File: src/rtl/pwm_out.sv
// pwm_out: multi-channel PWM output stage with per-channel shadow duty
// registers and a run/drain state machine.
//
// Duty values are reloaded only at the period boundary. A stop request lets
// the current period finish before the pins go inactive.
//
// Optional feature macro: PWM_STAGGER_EN
//   When defined, channel k compares a phase-shifted counter
//   (cnt + k*(PWM_INTERVAL/NUM_CH)) mod PWM_INTERVAL, which spreads the LED
//   current peaks across the period. When undefined, all channels compare
//   against cnt directly.
//
// Handshake: en is a plain level request with no ready. It is sampled every
// cycle. A start is taken from IDLE. A stop takes effect at the next period
// wrap. busy reports that the stage is not IDLE.
module pwm_out #(
  parameter int PWM_INTERVAL = 1200,
  parameter int NUM_CH       = 3,
  parameter int ACTIVE_LOW   = 1
) (
  input  logic                 clk,
  input  logic                 rst,
  input  logic                 en,
  input  logic [NUM_CH*11-1:0] duty_in,
  output logic [NUM_CH-1:0]    pwm,
  output logic                 period_start,
  output logic                 busy
);

  typedef enum logic [1:0] {
    IDLE  = 2'd0,
    RUN   = 2'd1,
    DRAIN = 2'd2
  } state_t;

  localparam logic [10:0]       LAST     = 11'(PWM_INTERVAL - 1);
  localparam logic [10:0]       MAX_DUTY = 11'(PWM_INTERVAL);
  localparam logic [NUM_CH-1:0] INACTIVE = {NUM_CH{ACTIVE_LOW != 0}};

  state_t      state;
  state_t      state_n;
  logic [10:0] cnt;
  logic [10:0] cnt_n;
  logic        reload;
  logic        wrap;
  logic [10:0] duty_q [NUM_CH];
  logic [10:0] phase  [NUM_CH];
  logic [NUM_CH-1:0] raw;

  // Out-of-range duty targets saturate to a fully-on period.
  function automatic logic [10:0] clamp(input logic [10:0] d);
    return (d > MAX_DUTY) ? MAX_DUTY : d;
  endfunction

  assign wrap = (cnt == LAST);

  // Next-state, next-count and shadow-reload decision.
  always_comb begin
    state_n = state;
    cnt_n   = cnt;
    reload  = 1'b0;
    case (state)
      IDLE: begin
        cnt_n = '0;
        if (en) begin
          state_n = RUN;
          reload  = 1'b1;
        end
      end
      RUN: begin
        cnt_n = wrap ? 11'd0 : cnt + 11'd1;
        if (wrap) begin
          if (en) reload  = 1'b1;
          else    state_n = IDLE;
        end else if (!en) begin
          state_n = DRAIN;
        end
      end
      DRAIN: begin
        cnt_n = wrap ? 11'd0 : cnt + 11'd1;
        if (wrap) begin
          if (en) begin
            state_n = RUN;
            reload  = 1'b1;
          end else begin
            state_n = IDLE;
          end
        end
      end
      default: begin
        state_n = IDLE;
        cnt_n   = '0;
      end
    endcase
  end

  // FSM state, period counter, busy flag and shadow duty registers.
  always_ff @(posedge clk or posedge rst) begin
    if (rst) begin
      state <= IDLE;
      cnt   <= '0;
      busy  <= 1'b0;
      for (int k = 0; k < NUM_CH; k++) duty_q[k] <= '0;
    end else begin
      state <= state_n;
      cnt   <= cnt_n;
      busy  <= (state_n != IDLE);
      if (reload) begin
        for (int k = 0; k < NUM_CH; k++) duty_q[k] <= clamp(duty_in[11*k +: 11]);
      end
    end
  end

`ifdef PWM_STAGGER_EN
  localparam int          STEP   = PWM_INTERVAL / NUM_CH;
  localparam logic [11:0] MAX_12 = {1'b0, MAX_DUTY};
  logic [11:0] sum [NUM_CH];

  // Phase-shifted counter per channel; one conditional subtract wraps it.
  always_comb begin
    for (int k = 0; k < NUM_CH; k++) begin
      sum[k]   = {1'b0, cnt} + 12'(k * STEP);
      phase[k] = (sum[k] >= MAX_12) ? 11'(sum[k] - MAX_12) : sum[k][10:0];
    end
  end
`else
  // All channels share the global counter and rise together.
  always_comb begin
    for (int k = 0; k < NUM_CH; k++) phase[k] = cnt;
  end
`endif

  // Raw duty compare per channel (unsigned, 11 bits).
  always_comb begin
    for (int k = 0; k < NUM_CH; k++) raw[k] = (phase[k] < duty_q[k]);
  end

  // Registered pins and period marker; inactive whenever the stage is idle.
  always_ff @(posedge clk or posedge rst) begin
    if (rst) begin
      pwm          <= INACTIVE;
      period_start <= 1'b0;
    end else if (state != IDLE) begin
      pwm          <= raw ^ INACTIVE;
      period_start <= (cnt == 11'd0);
    end else begin
      pwm          <= INACTIVE;
      period_start <= 1'b0;
    end
  end

endmodule

File: config.mk
export PLATFORM = ihp-sg13g2
export DESIGN_NAME = pwm_out
export DESIGN_NICKNAME = d
export VERILOG_FILES = /design/src/rtl/pwm_out.sv
export SDC_FILE = /design/constraint.sdc
export NUM_CORES = 1
export LEC_CHECK = 0
export BUFFER_PORTS_ARGS = -buffer_cell sg13g2_buf_4
export CORE_MARGIN = 24
export CORE_UTILIZATION = 62
export CTS_CLUSTER_DIAMETER = 150
export CTS_CLUSTER_SIZE = 4
export DETAILED_ROUTE_END_ITERATION = 12
export PLACE_DENSITY = 0.83
export SLEW_MARGIN = 20
export SYNTH_ARGS = -nofsm -noshare
export SYNTH_HDL_FRONTEND = slang
export SYNTH_SLANG_ARGS = --single-unit
export TNS_END_PERCENT = 30
File: constraint.sdc
create_clock -name clk -period 3.2 [get_ports clk]
set_input_delay 0.32 -clock clk [delete_from_list [all_inputs] [get_ports clk]]
set_output_delay 0.32 -clock clk [all_outputs]
set_load 0.02 [all_outputs]
File: ihp-sg13g2_excerpts/config.mk
# From ihp-sg13g2/config.mk (excerpt)
# The design's config.mk overrides what is set with ?=.
export DONT_USE_CELLS += \
sg13g2_lgcp_1 \
sg13g2_sighold \
sg13g2_slgcp_1 \
sg13g2_dfrbp_2
export IO_PLACER_V ?= Metal2
export IO_PLACER_H ?= Metal3
export CORE_MARGIN ?= 17.5
export PLACE_DENSITY ?= 0.65
export MIN_ROUTING_LAYER    ?= Metal2
export MAX_ROUTING_LAYER    ?= Metal5
File: ihp-sg13g2_excerpts/tech.lef
# From ihp-sg13g2/lef/sg13g2_tech.lef (excerpt)
LAYER Metal1
  TYPE ROUTING ;
  DIRECTION HORIZONTAL ;
  PITCH 0.42 ;
  WIDTH 0.16 ;
END Metal1
LAYER Metal2
  TYPE ROUTING ;
  DIRECTION VERTICAL ;
  PITCH 0.48 ;
  WIDTH 0.20 ;
END Metal2
LAYER Metal3
  TYPE ROUTING ;
  DIRECTION HORIZONTAL ;
  PITCH 0.42 ;
  WIDTH 0.20 ;
END Metal3
LAYER Metal4
  TYPE ROUTING ;
  DIRECTION VERTICAL ;
  PITCH 0.48 ;
  WIDTH 0.20 ;
END Metal4
LAYER Metal5
  TYPE ROUTING ;
  DIRECTION HORIZONTAL ;
  PITCH 0.42 ;
  WIDTH 0.20 ;
END Metal5
# From ihp-sg13g2/lef/sg13g2_stdcell.lef (excerpt)
SITE CoreSite
  CLASS CORE ;
  SIZE 0.48 BY 3.78 ;
END CoreSite
File: ihp-sg13g2_excerpts/setRC.tcl
# From ihp-sg13g2/setRC.tcl (excerpt)
# kohm/um and pF/um, for estimates until the routed wires are extracted.
set_layer_rc -layer Metal2 -resistance 2.53519E-03 -capacitance 1.69121E-04
set_layer_rc -layer Metal3 -resistance 1.54329E-03 -capacitance 1.82832E-04
set_layer_rc -layer Metal4 -resistance 6.31424E-04 -capacitance 1.66454E-04
set_layer_rc -layer Metal5 -resistance 6.84051E-04 -capacitance 8.57431E-05
set_wire_rc -signal -resistance 2.07259E-03 -capacitance 1.73072E-04
set_wire_rc -clock -resistance 2.48603E-03 -capacitance 1.44812E-04
File: ihp-sg13g2_excerpts/cells.lib
/* Parts of the Liberty data used for synthesis and timing (excerpt, values as in the source). It
   holds, for a selection of cell families, the type with the most instances after synthesis of the
   first run. It also covers part of the worst setup path after layout of the first run. Some of
   that path's arcs have their delay table, with only the index points near the path's slews and
   loads. Where several tables fit an arc's edges, the slowest sets its delay; tables that set no
   delay on this path are left out. The other tables are samples, cut to their first index points.
   Other cells, attributes and tables are omitted. */
/* ihp-sg13g2/lib/sg13g2_stdcell_typ_1p20V_25C.lib */
library (sg13g2_stdcell_typ_1p20V_25C) {
  delay_model : table_lookup;
  capacitive_load_unit (1,pf);
  leakage_power_unit : "1pW";
  time_unit : "1ns";
  voltage_unit : "1V";
  nom_temperature : 25;
  nom_voltage : 1.2;
  operating_conditions (sg13g2_stdcell_typ_1p20V_25C) {
    process : 1;
    temperature : 25;
    voltage : 1.2;
  }
  lu_table_template (TIMING_DELAY_7x7ds1) {
    variable_1 : input_net_transition;
    variable_2 : total_output_net_capacitance;
  }
  power_lut_template (passive_POWER_7x1ds1) {
    variable_1 : input_transition_time;
  }
  cell (sg13g2_a21oi_1) {
    area : 9.072;
    pin (Y) {
      direction : "output";
      function : "!((A1*A2)+B1)";
      timing () {
        related_pin : "B1";
        timing_sense : negative_unate;
        timing_type : combinational;
        when : "(A1 * !A2)";
        cell_rise (TIMING_DELAY_7x7ds1) {
          index_1 ("0.174, 0.3294, 0.6408");
          index_2 ("0.001, 0.0234");
          values ( \
            "0.0880628, 0.246723", \
            "0.110441, 0.306734", \
            "0.141166, 0.397947" \
          );
        }
      }
    }
    pin (A1) {
      direction : "input";
      capacitance : 0.00301392;
      rise_capacitance : 0.00298592;
      fall_capacitance : 0.00304192;
    }
    pin (A2) {
      direction : "input";
      capacitance : 0.00304949;
      rise_capacitance : 0.00309582;
      fall_capacitance : 0.00300316;
    }
    pin (B1) {
      direction : "input";
      capacitance : 0.00287829;
      rise_capacitance : 0.0029488;
      fall_capacitance : 0.00280779;
    }
  }
  cell (sg13g2_and4_1) {
    area : 14.5152;
    pin (X) {
      direction : "output";
      function : "(A*B*C*D)";
      timing () {
        related_pin : "D";
        timing_sense : positive_unate;
        timing_type : combinational;
        cell_rise (TIMING_DELAY_7x7ds1) {
          index_1 ("0.0966, 0.174, 0.3294");
          index_2 ("0.001, 0.0234, 0.039, 0.0648");
          values ( \
            "0.167619, 0.250848, 0.296248, 0.368772", \
            "0.188147, 0.272422, 0.317811, 0.390374", \
            "0.219707, 0.306693, 0.352879, 0.425586" \
          );
        }
      }
    }
    pin (A) {
      direction : "input";
      capacitance : 0.00236977;
      rise_capacitance : 0.0023564;
      fall_capacitance : 0.00238314;
    }
    pin (B) {
      direction : "input";
      capacitance : 0.00249579;
      rise_capacitance : 0.00253026;
      fall_capacitance : 0.00246131;
    }
    pin (C) {
      direction : "input";
      capacitance : 0.00249119;
      rise_capacitance : 0.00253497;
      fall_capacitance : 0.00244741;
    }
    pin (D) {
      direction : "input";
      capacitance : 0.00249915;
      rise_capacitance : 0.00255237;
      fall_capacitance : 0.00244592;
    }
  }
  cell (sg13g2_buf_1) {
    area : 7.2576;
    pin (X) {
      direction : "output";
      function : "A";
      timing () {
        related_pin : "A";
        timing_sense : positive_unate;
        timing_type : combinational;
        cell_fall (TIMING_DELAY_7x7ds1) {
          index_1 ("0.0186, 0.0966, 0.174, 0.3294");
          index_2 ("0.0234, 0.039");
          values ( \
            "0.107891, 0.142774", \
            "0.142136, 0.177085", \
            "0.163464, 0.198522", \
            "0.194589, 0.229552" \
          );
        }
      }
    }
    pin (A) {
      direction : "input";
      capacitance : 0.00226339;
      rise_capacitance : 0.00229273;
      fall_capacitance : 0.00223405;
    }
  }
  cell (sg13g2_dfrbpq_1) {
    area : 48.9888;
    cell_leakage_power : 510.516;
    pin (Q) {
      direction : "output";
      function : "IQ";
      timing () {
        related_pin : "CLK";
        timing_sense : non_unate;
        timing_type : rising_edge;
        cell_rise (TIMING_DELAY_7x7ds1) {
          index_1 ("0.0186, 0.0966");
          index_2 ("0.0234, 0.039, 0.0648");
          values ( \
            "0.221556, 0.264872, 0.336742", \
            "0.259702, 0.303134, 0.374646" \
          );
        }
      }
    }
    pin (CLK) {
      direction : "input";
      capacitance : 0.00276968;
      rise_capacitance : 0.00296935;
      fall_capacitance : 0.00253673;
      internal_power () {
        rise_power (passive_POWER_7x1ds1) {
          index_1 ("0.0186, 0.0966");
          values ( \
            "0.0110468, 0.0106605" \
          );
        }
      }
    }
    pin (D) {
      direction : "input";
      capacitance : 0.00141962;
      rise_capacitance : 0.00140953;
      fall_capacitance : 0.00142972;
    }
    pin (RESET_B) {
      direction : "input";
      capacitance : 0.00508666;
      rise_capacitance : 0.00509659;
      fall_capacitance : 0.00507838;
    }
    ff (IQ,IQN) {
      clear : "RESET_B'";
      clocked_on : "CLK";
      next_state : "D";
    }
  }
  cell (sg13g2_inv_1) {
    area : 5.4432;
    cell_leakage_power : 63.0032;
    pin (Y) {
      direction : "output";
      function : "!(A)";
    }
    pin (A) {
      direction : "input";
      capacitance : 0.00286745;
      rise_capacitance : 0.0029192;
      fall_capacitance : 0.00281571;
    }
  }
  cell (sg13g2_nand2_1) {
    area : 7.2576;
    cell_leakage_power : 81.2456;
    pin (Y) {
      direction : "output";
      function : "!(A*B)";
    }
    pin (A) {
      direction : "input";
      capacitance : 0.00288593;
      rise_capacitance : 0.00292764;
      fall_capacitance : 0.00284422;
    }
    pin (B) {
      direction : "input";
      capacitance : 0.00297812;
      rise_capacitance : 0.00309603;
      fall_capacitance : 0.0028602;
    }
  }
  cell (sg13g2_nand4_1) {
    area : 10.8864;
    pin (Y) {
      direction : "output";
      function : "!(A*B*C*D)";
      timing () {
        related_pin : "B";
        timing_sense : negative_unate;
        timing_type : combinational;
        cell_fall (TIMING_DELAY_7x7ds1) {
          index_1 ("0.0186, 0.0966, 0.174, 0.3294");
          index_2 ("0.001, 0.0234");
          values ( \
            "0.0712232, 0.249198", \
            "0.0971045, 0.281225", \
            "0.115536, 0.311595", \
            "0.142168, 0.366828" \
          );
        }
      }
    }
    pin (A) {
      direction : "input";
      capacitance : 0.00287103;
      rise_capacitance : 0.00290247;
      fall_capacitance : 0.00283958;
    }
    pin (B) {
      direction : "input";
      capacitance : 0.00301034;
      rise_capacitance : 0.00310698;
      fall_capacitance : 0.00291369;
    }
    pin (C) {
      direction : "input";
      capacitance : 0.00302907;
      rise_capacitance : 0.00313842;
      fall_capacitance : 0.00291972;
    }
    pin (D) {
      direction : "input";
      capacitance : 0.00299934;
      rise_capacitance : 0.00312127;
      fall_capacitance : 0.00287742;
    }
  }
  cell (sg13g2_nor2_1) {
    area : 7.2576;
    cell_leakage_power : 82.9235;
    pin (Y) {
      direction : "output";
      function : "!(A+B)";
    }
    pin (A) {
      direction : "input";
      capacitance : 0.00304068;
      rise_capacitance : 0.00301218;
      fall_capacitance : 0.00306918;
    }
    pin (B) {
      direction : "input";
      capacitance : 0.00291906;
      rise_capacitance : 0.00299277;
      fall_capacitance : 0.00284534;
    }
  }
  cell (sg13g2_o21ai_1) {
    area : 9.072;
    cell_leakage_power : 126.64;
    pin (Y) {
      direction : "output";
      function : "!((A1+A2)*B1)";
      timing () {
        related_pin : "A2";
        timing_sense : negative_unate;
        timing_type : combinational;
        cell_fall (TIMING_DELAY_7x7ds1) {
          index_1 ("0.0186, 0.0966, 0.174");
          index_2 ("0.0234, 0.039, 0.0648");
          values ( \
            "0.133673, 0.19786, 0.304057", \
            "0.168741, 0.233757, 0.340186", \
            "0.197652, 0.26575, 0.373535" \
          );
        }
      }
    }
    pin (A1) {
      direction : "input";
      capacitance : 0.00337155;
      rise_capacitance : 0.00346418;
      fall_capacitance : 0.00327892;
    }
    pin (A2) {
      direction : "input";
      capacitance : 0.0033406;
      rise_capacitance : 0.00352754;
      fall_capacitance : 0.00315366;
    }
    pin (B1) {
      direction : "input";
      capacitance : 0.00320963;
      rise_capacitance : 0.00329962;
      fall_capacitance : 0.00311964;
    }
  }
}
== Yosys cells after proc, flatten, opt, wreduce, memory -nomap -nowiden ==
Cells that the tools add are included.
W data, S select, Z words.
Operators by class
  add/sub/neg operators: 1
  order comparisons: 6
  equality and inequality tests: 3
  multiplexer cells: 17
  bitwise operators: 1
  reductions and logical operators: 5
Operators by type and width (number)
  $mux W11: 5
  $gt A11 B11 Y1 const B: 3
  $lt A11 B11 Y1: 3
  $add A11 B1 Y11 const B: 1
  $eq A11 B11 Y1 const B: 1
  $logic_not A11 Y1: 1
  $mux W2: 5
  $pmux W2 S3: 1
  $mux W1: 4
  $reduce_bool A2 Y1: 2
  $mux W3: 1
  $not A3 Y3: 1
  $eq A2 B1 Y1 const B: 1
  $eq A2 B2 Y1 const B: 1
  $logic_not A2 Y1: 1
  $pmux W1 S2: 1
  $reduce_or A2 Y1: 1
Storage, ports and cells
  flip-flop bits (word level): 51
  bits of input ports: 36
  output and inout bits: 5
  word-level logic and storage cells: 41

== Logic depth before layout (Yosys ltp) ==
Gate-level depths: netlist of the first run.
  word-level depth: 4
  depth in mapped cells: 9
  mapped depth without buffers: 6

== Worst setup path before layout of the first run ==
Ideal clock, no wire load.
  path kind: reg-to-reg
  from: reg cnt[0]
  to: reg duty_q[0] (netlist name)
  data arrival time: 1131 ps
  slack: 1948 ps
  cell stages (with the launch flop): 10
  buffers on the path: 3
  clock period less this slack: 1252 ps
  path through: dfrbpq_1 buf_8 and4_1 nand4_1 a21oi_1 o21ai_1 buf_4 buf_4 nand2_1 o21ai_1
Between the ends
  word-level cells in the longest chain between the ends: 3
RTL lines
  from (decl): RTL line 42  | logic [10:0] cnt;
  from (signal assigned): RTL line 106  | cnt <= cnt_n;
  $eq A11 B11 Y1: RTL line 55  | assign wrap = (cnt == LAST);
  $mux W1: RTL line 81  | if (wrap) begin
  $pmux W1 S2: RTL line 62  | case (state)
  to (decl): RTL line 46  | logic [10:0] duty_q [NUM_CH];
Every way passes these cells.
A chain may end at the register's enable or synchronous reset.

== Worst setup path after layout of the first run ==
  from: reg cnt[3]
  to: reg duty_q[11] (netlist name)
The elaborated chain is that of the path after synthesis.

== Cells and area after synthesis of the first run, for the excerpt's cell types ==
Instances and area
  nand2_1: number 68, total area 493.5 µm²
  dfrbpq_1: number 51, total area 2498.4 µm²
  o21ai_1: number 48, total area 435.5 µm²
  inv_1: number 25, total area 136.1 µm²
  nor2_1: number 23, total area 166.9 µm²
  a21oi_1: number 11, total area 99.8 µm²
  buf_1: number 9, total area 65.3 µm²
  nand4_1: number 5, total area 54.4 µm²
  and4_1: number 3, total area 43.5 µm²
  types not in the excerpt (17): number 98, total area 1128.4 µm²
  total: number 341, total area 5121.9 µm²

== Worst setup path after layout of the first run, arc by arc ==
Extracted parasitics: loads include the wires, and delays are computed at the effective capacitance, not at the whole load.
Launch
  path kind: reg-to-reg
  launch clock arrival: 0.2298 ns
Arc by arc
  dfrbpq_1: arc CLK->Q, transitions rise->rise, wire delay to the input 0.0000 ns, slew at the input 0.0504 ns, fanout 6, output load 0.0245 pF, cell delay 0.2400 ns, output arrival 0.4699 ns
  and4_1: arc D->X, transitions rise->rise, wire delay to the input 0.0001 ns, slew at the input 0.1052 ns, fanout 5, output load 0.0293 pF, cell delay 0.2702 ns, output arrival 0.7402 ns
  nand4_1: arc B->Y, transitions rise->fall, wire delay to the input 0.0006 ns, slew at the input 0.1360 ns, fanout 5, output load 0.0178 pF, cell delay 0.2486 ns, output arrival 0.9895 ns
  a21oi_1: arc B1->Y, transitions fall->rise, wire delay to the input 0.0001 ns, slew at the input 0.2416 ns, fanout 1, output load 0.0040 pF, cell delay 0.1209 ns, output arrival 1.1105 ns
  o21ai_1: arc A2->Y, transitions rise->fall, wire delay to the input 0.0000 ns, slew at the input 0.0953 ns, fanout 8, output load 0.0356 pF, cell delay 0.2183 ns, output arrival 1.3289 ns
  buf_1: arc A->X, transitions fall->fall, wire delay to the input 0.0001 ns, slew at the input 0.2323 ns, fanout 8, output load 0.0284 pF, cell delay 0.1861 ns, output arrival 1.5151 ns
  buf_1: arc A->X, transitions fall->fall, wire delay to the input 0.0000 ns, slew at the input 0.0956 ns, fanout 8, output load 0.0324 pF, cell delay 0.1616 ns, output arrival 1.6767 ns
  buf_1: arc A->X, transitions fall->fall, wire delay to the input 0.0002 ns, slew at the input 0.1060 ns, fanout 8, output load 0.0312 pF, cell delay 0.1620 ns, output arrival 1.8389 ns
  o21ai_1: arc A1->Y, transitions fall->rise, wire delay to the input 0.0005 ns, slew at the input 0.1028 ns, fanout 1, output load 0.0034 pF, cell delay 0.1140 ns, output arrival 1.9534 ns
End of the path
  data arrival time: 1.9534 ns
  data required time: 3.3012 ns
  slack: 1.3477 ns

==> impl_results.md, run 1 <==
* Status: finished, final reports clean
* Largest net degree at the start of global routing at 9
* Antenna violations before repair at 0
* CTS Buf Count at 9
* H-tree depth at 3
* Synth top area share at between 40% and 50%
* Die W at 138.9 um
* Sw frac at approximately 25%
* Final Slew Violations at 0
* Post-synthesis simple-gate area fraction at between 20 and 30%
* Placed cell area at between 5000 and 6000 um2
* Post-synthesis compound-gate area fraction at around 15%
* Largest cells by area after synthesis: dfrbpq_1, nand2_1, o21ai_1, nand2b_1, xnor2_1
* Unique cell type count in the Yosys netlist at 26
* Pre-Repair DR Iteration Count at 4
* Max clock buf depth at 2
* Worst hold slack at approximately 250 ps
* Max Cap Viol at 0
* Top post-synthesis cells by count: nand2_1, dfrbpq_1, o21ai_1
* Mean area per synthesized cell at ~15 um2
* Hold Crit Endpoint: state[0]
* N_diodes at 0
* Final instance area at ~5800 um2
* CP endpoint kind: flip-flop
* Worst vdd ir at between 3 and 4 mV
* Comb pwr share at around a quarter
* Synthesized net count at around 380
* Flop-to-flop setup slack at roughly 1300 ps
* Setup CP Type: reg2reg
* CP max FO at 8
* Post-synthesis cell count at about 340
* Final worst path period share at 57.88%
* Synth Warn # at 1
* Startpoint Class: flip-flop
* Internal at 1561 uW
* WL/cell at 22.35 um
* Gr usage total at under 10%
* Fmax at about 0.54 GHz
* Hold Fails Final Rpt at 0
* Share of layout cells above drive strength 1 at between 10% and 20%
* Hold path start: en
* Setup TNS at 0 ps
* Worst reg2reg path startpoint: cnt[3]
* WP data required at roughly 3300 ps
* Vias at between 2k and 2.5k
* Syn-to-layout area delta at 13.64%
* Via-per-instance ratio at ~6.1
* Number of placed I/O pins at 41
* Reg area at 2498 um2
* Setup violators final at 0
* Clock power share at roughly 12%
* Hold Path Class: in2reg
* Root Buffer: buf_4
* Ys flop type: dfrbpq_1
* Initial core utilization at 64.94%
* CTS Hold Bufs at 0
* Max-fanout violation count at 0
* R2R cell count at 8
* GRT overflow at 0
* PortBufs at 40
* Unrepaired setup endpoints after global routing: false
* RePlAce Congestion at around 0.5
* Die Area at a little under 20000 um2
* DRC Markers at 0
* Nets at between 400 and 500
* Clock-pin slew on the worst setup and hold paths at roughly 50 ps
* First-pass GRT wire length at between 10 and 15 mm
* Seq/Total Area, Yosys at roughly half
* Critical path data arrival time at approximately 2000 ps
* Post-DP HPWL at 7.288 mm
* R2R Path End: duty_q[11]
* DRT antenna net count at 0
* Cell accounting for the most synthesized area: dfrbpq_1
* Die Y at about 140 um
* Main combinational cell family by area after synthesis: simple AND/OR/NAND/NOR gates
* Worst-Skew Late Latency at approximately 230 ps
* Final wirelength at ~9 mm
* Power Density at between 300 and 400 nW/um2
* Leakage at around 0.16 uW
* Row cnt at 23
* Vias in the first global route at 2398
* Tap Count at 0
* Post-CTS Setup Bufs at 0
* Clk sinks at 51
* DR iter-0 viols at approximately 160
* Top-count cell post-synth: nand2_1
* Least-Margin Pin Slew at between 300 and 400 ps
* # fillers at approximately 370
* Seq cells post-synth at 51
* Sequential share of power at a little over three fifths
* CTS tree: built
* Net Switching at 530.5 uW
* Fin crit period at approximately 1900 ps
* Xor-xnor portion of the synthesized cell area at a little under 4%
* Multi-input combinational cell area at roughly 2300 um2
* Clk_skew at approximately 5.9 ps
* WHS Path Cells at 2
* Multiplexer share of the synthesized area at less than 1%
* Slew HR at a little over four fifths
* Resize count post-CTS at 0
* Overall Power at roughly 2100 uW
* Synth Cell Area at about 5000 um2
* CORE AREA at ~8000 um2
==> registers in the layout, indices dropped and copies added, names as in the netlist <==
signal and flops:
duty_q 33, cnt 11, pwm 3, state 2, busy 1, period_start 1
==> routing by layer <==
layer	vias to the layer above	routed length, um	global-route usage, %
Metal4	2	356	0.09497
Metal5	-	11	0
Metal1	1294	-	-
Metal3	68	3978	10.23
Metal2	1078	4614	16.88
==> logic make-up (layout without fill, tap and decap cells) <==
kind of cell / count (synthesis) / count (layout)
AO/OA/AOI/OAI: 75 / 75
XOR/XNOR: 14 / 14
buffers and inverters: 42 / 102
flip-flops: 51 / 51
multiplexers: 1 / 1
AND/OR/NAND/NOR: 158 / 158
==> power groups by stage <==
stage               clock network [uW]  logic, uW  registers, uW
finish                             243        527           1320
global route                       275        589           1350
CTS                                248        528           1320
detailed placement                   0        526           1330
global placement                     0        510           1330
floorplan                            0        408           1290
==> metrics by stage <==
| stage | setup WS, ps | cells | util, % |
|---|---|---|---|
| finish | 1348 | 401 | 73.80 |
| global route | 1190 | 401 | 73.80 |
| CTS | 1356 | 401 | 73.80 |
| detailed placement | 1369 | 387 | 71.80 |
| global placement | 1464 | 387 | 71.80 |
| floorplan | 1780 | 341 | - |
==> worst max-delay path by stage <==
stage / startpoint / to / slack [ps] / cells after the start
2_1_floorplan: rst / busy / 1780 / 1
4_1_cts: cnt[2] / duty_q[11] / 1360 / 8
3_5_place_dp: cnt[2] / duty_q[13] / 1370 / 8
6_report: cnt[3] / duty_q[11] / 1350 / 8
3_3_place_gp: cnt[3] / duty_q[11] / 1460 / 8
5_1_grt: cnt[2] / duty_q[11] / 1190 / 8
==> cell usage in the layout (no fill, tap or decap) <==
cell type / Yosys / layout
and2_1: 3 / 3
mux2_1: 1 / 1
o21ai_1: 48 / 48
xnor2_1: 12 / 12
or2_1: 2 / 2
a21o_1: 3 / 3
inv_1: 25 / 30
a21oi_1: 11 / 11
nand2b_1: 22 / 22
buf_1: 9 / 23
nor3_1: 3 / 3
and4_1: 3 / 3
xor2_1: 2 / 2
nor2b_1: 19 / 19
nand2_1: 68 / 68
a221oi_1: 8 / 8
a22oi_1: 5 / 5
dfrbpq_1: 51 / 51
nand3_1: 4 / 4
nor4_1: 5 / 5
nor2_1: 23 / 23
nor4_2: 1 / 1
buf_4: 2 / 49
nand4_1: 5 / 5
==> area by class of cell <==
type,instances,share of cell area [%]
repair buffers,63,12.84
multi-input cells,248,39.18
clock buffers,9,2.244
inverters,25,2.338
flip-flops and latches,51,42.92
clock inverters,5,0.4676
==> critical path: stages, from the launching register on <==
cell	delay, ps
dfrbpq_1	240
and4_1	270
nand4_1	250
a21oi_1	120
o21ai_1	220
buf_1	190
buf_1	160
buf_1	160
o21ai_1	110
Power figures use the tool's default switching activity.
==> run 2, diff against run 1 <==
--- a/config.mk
+++ b/config.mk
@@ -7,11 +7,11 @@
 export LEC_CHECK = 0
 export BUFFER_PORTS_ARGS = -buffer_cell sg13g2_buf_4
 export CORE_MARGIN = 24
-export CORE_UTILIZATION = 62
+export CORE_UTILIZATION = 52
 export CTS_CLUSTER_DIAMETER = 150
 export CTS_CLUSTER_SIZE = 4
 export DETAILED_ROUTE_END_ITERATION = 12
-export PLACE_DENSITY = 0.83
+export PLACE_DENSITY = 0.74
 export SLEW_MARGIN = 20
 export SYNTH_ARGS = -nofsm -noshare
 export SYNTH_HDL_FRONTEND = slang
==> constraint.sdc (replaced) <==
create_clock -name clk -period 1.7 [get_ports clk]
set_input_delay 0.17 -clock clk [delete_from_list [all_inputs] [get_ports clk]]
set_output_delay 0.17 -clock clk [all_outputs]
set_load 0.02 [all_outputs]
==> run 2 against run 1 <==
Effect of this change:
- flip-flop and latch count is the same
- register-to-register slack worse by 1100 ps
- setup slack got worse by 1100 ps
- largest cell class unchanged
- largest power group unchanged
==> impl_results.md, run 2 (synthesized netlist as in run 1, its figures left out) <==
* Most frequent cells in the layout: nand2_1, dfrbpq_1, buf_4 (unchanged)
* Final Slew Violations at 0 (unchanged)
* Power Density at 670.8 nW/um2 (was 359.3 nW/um2)
* Resize count post-CTS at 0 (unchanged)
* Worst reg2reg path startpoint: cnt[3] (unchanged)
* Die Y at 147.2 um (was 138.9 um)
* Pre-Repair DR Iteration Count at 4 (unchanged)
* Clock-pin slew on the worst setup and hold paths at 50 ps (about the same)
* Nets at 439 (was 434)
* Pre-CTS WS at 250.2 ps (was 1369 ps)
* Setup ws final at 220.7 ps (was 1348 ps)
* Clk_skew at 6.517 ps (was 5.915 ps)
* Die Area at 21680 um2 (was 19290 um2)
* PortBufs at 40 (unchanged)
* Most common cell after layout, fill and taps aside: nand2_1 (unchanged)
* Via-per-instance ratio at 5.936 (was 6.090)
* Least-Margin Pin Slew at 339.9 ps (was 382.0 ps)
* Placed cell area at 5719 um2 (was 5663 um2)
* Worst vdd ir at 7.093 mV (was 3.631 mV)
* R2R Path End: duty_q[3] (was duty_q[11])
* Vias in the first global route at 2450 (was 2398)
* CTS Buf Count at 9 (unchanged)
* Hold Path Class: in2reg (unchanged)
* Die W at 147.2 um (was 138.9 um)
* # fillers at 500 (was 366)
* Fin crit period at 1479 ps (was 1852 ps)
* Tap Count at 0 (unchanged)
* Overall Power at 3942 uW (was 2092 uW)
* Share of layout cells above drive strength 1 at 13.55% (was 12.47%)
* Setup violators final at 0 (unchanged)
* Post-DP HPWL at 7.363 mm (was 7.288 mm)
* Final worst path period share at 87.02% (was 57.88%)
* Startpoint Class: flip-flop (unchanged)
* Root Buffer: buf_4 (unchanged)
* Multi-input combinational cell area at 2281 um2 (unchanged)
* WL/cell at 22.89 um (was 22.35 um)
* CTS tree: built (unchanged)
* Max-fanout violation count at 0 (unchanged)
* Fmax at 0.6760 GHz (was 0.5399 GHz)
* RePlAce Congestion at 0.5077 (was 0.5003)
* DR WL Metal3 at 4.492 mm (was 3.978 mm)
* N_diodes at 0 (unchanged)
* Number of placed I/O pins at 41 (unchanged)
* DR WL Metal4 at 131 um (was 356 um)
* Syn-to-layout area delta at 14.74% (was 13.64%)
* Vias at 2410 (was 2442)
* Hold Fails Final Rpt at 0 (unchanged)
* Antenna violations before repair at 0 (unchanged)
* Final wirelength at 9.292 mm (was 8.961 mm)
* Top flop regs: duty_q x33, cnt x11, pwm x3 (unchanged)
* Critical path data arrival time at 1580 ps (was 1950 ps)
* CTS Hold Bufs at 0 (unchanged)
* Post-CTS Setup Bufs at 0 (unchanged)
* Leakage at 0.2479 uW (was 0.1637 uW)
* Max FFs per register at 33 (unchanged)
* Gr usage total at 6.172% (was 6.607%)
* Reg area at 2498 um2 (unchanged)
* Hold path start: duty_in[2] (was en)
* H-tree depth at 3 (unchanged)
* Worst-Skew Late Latency at 240 ps (was 230 ps)
* Max Cap Viol at 0 (unchanged)
* CP endpoint kind: flip-flop (unchanged)
* DRT antenna net count at 0 (unchanged)
* Biggest register: duty_q (unchanged)
* Max clock buf depth at 2 (unchanged)
* Unrepaired setup endpoints after global routing: false (unchanged)
* Slew HR at 86.44% (was 84.77%)
* Clk sinks at 51 (unchanged)
* Status: finished, final reports clean (unchanged)
* Flop-to-flop setup slack at 220 ps (was 1350 ps)
* Row cnt at 25 (was 23)
* Setup TNS at 0 ps (unchanged)
* Largest net degree at the start of global routing at 9 (unchanged)
* WL Metal2 at 4.667 mm (was 4.614 mm)
* WP data required at 1800 ps (was 3300 ps)
* First-pass GRT wire length at 15.10 mm (was 14.76 mm)
* Final instance area at 5877 um2 (was 5821 um2)
* Hold Crit Endpoint: duty_q[24] (was state[0])
* CORE AREA at 9344 um2 (was 7887 um2)
* GRT overflow at 0 (unchanged)
* R2R cell count at 7 (was 8)
* WHS Path Cells at 3 (was 2)
* DR iter-0 viols at 152 (was 158)
* Setup CP Type: reg2reg (unchanged)
* DRC Markers at 0 (unchanged)
* CP max FO at 8 (unchanged)
* Initial core utilization at 54.82% (was 64.94%)
-- run 2: cell count changes in the layout (fill, tap and decap cells not counted), sizes merged --
| cell | previous run | this run |
|---|---|---|
| buf | 72 | 77 |
-- run 2: area by class of cell --
cell class	count	share of cell area, %
multi-input combinational	248	38.81
clock buffer	9	2.223
clock inverter	5	0.4631
inverter	25	2.316
timing repair buffer	68	13.68
sequential	51	42.51
-- run 2: how the worst max path moves through the flow --
stage,startpoint,to,cells past startpoint,slack [ps]
global placement,cnt[3],duty_q[30],7,310
floorplan,rst,busy,1,430
global route,cnt[3],duty_q[29],8,110
CTS,cnt[3],duty_q[3],7,230
detailed placement,cnt[3],duty_q[29],8,250
finish,cnt[3],duty_q[3],7,220
-- run 2: critical path, cell delays in order, from the launching register on --
cell and delay (ps):
dfrbpq_1 260, and4_1 270, nand4_1 150, a21oi_1 100, o21ai_1 180, buf_1 120, buf_1 130, o21ai_1 110
-- run 2: per-layer routing --
layer   GRT usage (%)  part of all wire (%)  vias up
Metal5              0                     0        -
Metal3          10.50                    48       34
Metal4              0                   1.4        0
Metal2          14.62                    50     1071
Metal1              -                     -     1305
-- run 2: power by group --
part,switching [uW],total (uW),internal (uW)
clock network,258,462,204
logic,512,1010,496
registers,217,2470,2260
-- run 2: metrics by stage --
stage	std cells	util, %	hold slack, ps
2_1_floorplan	341	-	256.5
3_3_place_gp	392	61.20	277.4
3_5_place_dp	392	61.20	277.1
4_1_cts	406	62.89	87.66
5_1_grt	406	62.89	76.03
6_report	406	62.89	99.38
==> run 3, diff against run 2 <==
--- a/config.mk
+++ b/config.mk
@@ -11,6 +11,7 @@
 export CTS_CLUSTER_DIAMETER = 150
 export CTS_CLUSTER_SIZE = 4
 export DETAILED_ROUTE_END_ITERATION = 12
+export HOLD_SLACK_MARGIN = 0.15
 export PLACE_DENSITY = 0.74
 export SLEW_MARGIN = 20
 export SYNTH_ARGS = -nofsm -noshare
==> run 3 against run 2 <==
Effect of this change:
- via count rose by 5.3%
- final area increased by 9.2%
- largest power group unchanged
- register-to-register slack about the same
- critical path depth is the same
- non-clock buffer count rose by 33
- count of clock-buffer cells in the layout unchanged
- maximum frequency is 0.38% higher
- first-iteration DRC count is 9.2% lower
==> impl_results.md, run 3 (synthesized netlist as in run 1, its figures left out) <==
* PortBufs at 40 (unchanged)
* DRC Markers at 0 (unchanged)
* CP endpoint kind: flip-flop (unchanged)
* DRT antenna net count at 0 (unchanged)
* Antenna violations before repair at 0 (unchanged)
* Post-CTS Setup Bufs at 0 (unchanged)
* Via-per-instance ratio at 5.779 (was 5.936)
* Row cnt at 25 (unchanged)
* Critical path data arrival time at 1580 ps (about the same)
* Pre-CTS WS at 250.2 ps (unchanged)
* Number of placed I/O pins at 41 (unchanged)
* Crit-path cells: and4_1 > nand4_1 > a21oi_1 > o21ai_1 > buf_1 > buf_1 > o21ai_1 (unchanged)
* Max-fanout violation count at 0 (unchanged)
* Worst-Skew Late Latency at 240 ps (about the same)
* # fillers at 455 (was 500)
* Least-Margin Pin Slew at 342.4 ps (was 339.9 ps)
* Setup ws final at 226.3 ps (was 220.7 ps)
* Internal at 2995 uW (was 2955 uW)
* Crit path max-delay family: simple AND/OR/NAND/NOR gates (unchanged)
* Hold Fails Final Rpt at 0 (unchanged)
* Most common cell after layout, fill and taps aside: nand2_1 (unchanged)
* Leakage at 0.2287 uW (was 0.2479 uW)
* Slowest CP cell: and4_1 (unchanged)
* WP data required at 1800 ps (about the same)
* Syn-to-layout area delta at 25.26% (was 14.74%)
* Fin crit period at 1474 ps (was 1479 ps)
* Vias at 2537 (was 2410)
* Max Cap Viol at 0 (unchanged)
* Clk_skew at 5.852 ps (was 6.517 ps)
* Pre-Repair DR Iteration Count at 4 (unchanged)
* GRT overflow at 0 (unchanged)
* Initial core utilization at 54.82% (unchanged)
* Status: finished, final reports clean (unchanged)
* Clock-pin slew on the worst setup and hold paths at 50 ps (about the same)
* Max FFs per register at 33 (unchanged)
* Nets at 472 (was 439)
* Clock power share at 11.6% (was 11.7%)
* Largest net degree at the start of global routing at 9 (unchanged)
* Fin util at 68.66% (was 62.89%)
* CTS tree: built (unchanged)
* N_diodes at 0 (unchanged)
* Max clock buf depth at 2 (unchanged)
* First-pass GRT wire length at 16.27 mm (was 15.10 mm)
* Power Density at 622.8 nW/um2 (was 670.8 nW/um2)
* CTS Buf Count at 9 (unchanged)
* Vias in the first global route at 2575 (was 2450)
* Die Y at 147.2 um (unchanged)
* Hold Path Class: in2reg (unchanged)
* Final worst path period share at 86.69% (was 87.02%)
* Resize count post-CTS at 0 (unchanged)
* CP max FO at 8 (unchanged)
* Sequential share of power at 61.9% (was 62.7%)
* Share of layout cells above drive strength 1 at 12.53% (was 13.55%)
* Startpoint Class: flip-flop (unchanged)
* CP bufs+invs at 2 (unchanged)
* Post-DP HPWL at 7.363 mm (unchanged)
* Root Buffer: buf_4 (unchanged)
* Die W at 147.2 um (unchanged)
* Worst vdd ir at 4.984 mV (was 7.093 mV)
* Tap Count at 0 (unchanged)
* CORE AREA at 9344 um2 (unchanged)
* Final Slew Violations at 0 (unchanged)
* Final wirelength at 9.914 mm (was 9.292 mm)
* H-tree depth at 3 (unchanged)
* Comb pwr share at 26.5% (was 25.6%)
* DR iter-0 viols at 138 (was 152)
* Biggest register: duty_q (unchanged)
* Gr usage total at 6.601% (was 6.172%)
* Most frequent cells in the layout: nand2_1, dfrbpq_1, buf_4 (unchanged)
* Net Switching at 1000 uW (was 986.9 uW)
* Setup violators final at 0 (unchanged)
* Fmax at 0.6786 GHz (was 0.6760 GHz)
* Unrepaired setup endpoints after global routing: false (unchanged)
* Top flop regs: duty_q x33, cnt x11, pwm x3 (unchanged)
* Setup CP Type: reg2reg (unchanged)
* Sw frac at 25.03% (was 25.04%)
* WL/cell at 22.58 um (was 22.89 um)
* RePlAce Congestion at 0.5077 (unchanged)
* Clk sinks at 51 (unchanged)
* Die Area at 21680 um2 (unchanged)
* Slew HR at 86.34% (was 86.44%)
* Setup TNS at 0 ps (unchanged)
* Crit-path max cell delay at 270 ps (about the same)
==> run 3: changes by cell type in the layout (fill, tap and decap cells not counted) <==
cell | previous run | this run
dlygate4sd3_1 | 0 | 33
==> run 3: area by class of cell <==
type | count | area (um2) | area share (%)
clock buffer | 9 | 130.6 | 2.036
clock inverter | 5 | 27.22 | 0.4242
inverter | 25 | 136.1 | 2.121
multi-input combinational | 248 | 2281 | 35.55
sequential | 51 | 2498 | 38.94
timing repair buffer | 101 | 1343 | 20.93
==> run 3: power by group through the flow <==
stage                     Sequential (uW)  Combinational [uW]  Clock [uW]
after floorplan                      2430                 768           0
after global placement               2480                 973           0
after detailed placement             2500                1010           0
after CTS                            2480                1060         475
after global routing                 2520                1210         522
final                                2470                1060         462
==> run 3: worst paths after layout <==
path	startpoint	end	slack (ps)	cells after the start
min in group asynchronous	rst	duty_q[24]	250	2
worst max-delay path	cnt[3]	duty_q[3]	230	7
max in group asynchronous	rst	pwm[0]	990	4
worst min register to register	duty_q[0]	duty_q[0]	290	2
worst max register to register	cnt[3]	duty_q[3]	230	7
worst min-delay path	duty_in[21]	duty_q[21]	160	3
==> run 3: tightest hold or removal path, delay by kind of cell <==
| family | cells | cell delay (ps) |
|---|---|---|
| buffers and inverters | 2 | 110 |
| AO/OA/AOI/OAI | 1 | 80 |
==> run 3: metrics by stage <==
| stage | instance area, um2 | hold WS (ps) | power, uW | cells |
|---|---|---|---|---|
| 4_1_cts | 6416 | 159.8 | 4014 | 439 |
| 6_report | 6416 | 164.3 | 3995 | 439 |
| 3_3_place_gp | 5719 | 277.4 | 3457 | 392 |
| 2_1_floorplan | 5122 | 256.5 | 3203 | 341 |
| 3_5_place_dp | 5719 | 277.1 | 3505 | 392 |
| 5_1_grt | 6416 | 179.2 | 4246 | 439 |
==> run 3: timing repair <==
item,in CTS,in global routing
hold endpoints to repair,34,0
hold buffers,33,0
setup endpoints to repair,0,0
==> run 3: per-layer routing <==
layer | track usage (%) | vias to the layer above | wire [um]
Metal1 | - | 1370 | -
Metal2 | 16.46 | 1125 | 5205
Metal3 | 10.60 | 42 | 4545
Metal4 | 0 | 0 | 162
Metal5 | 0 | - | 0
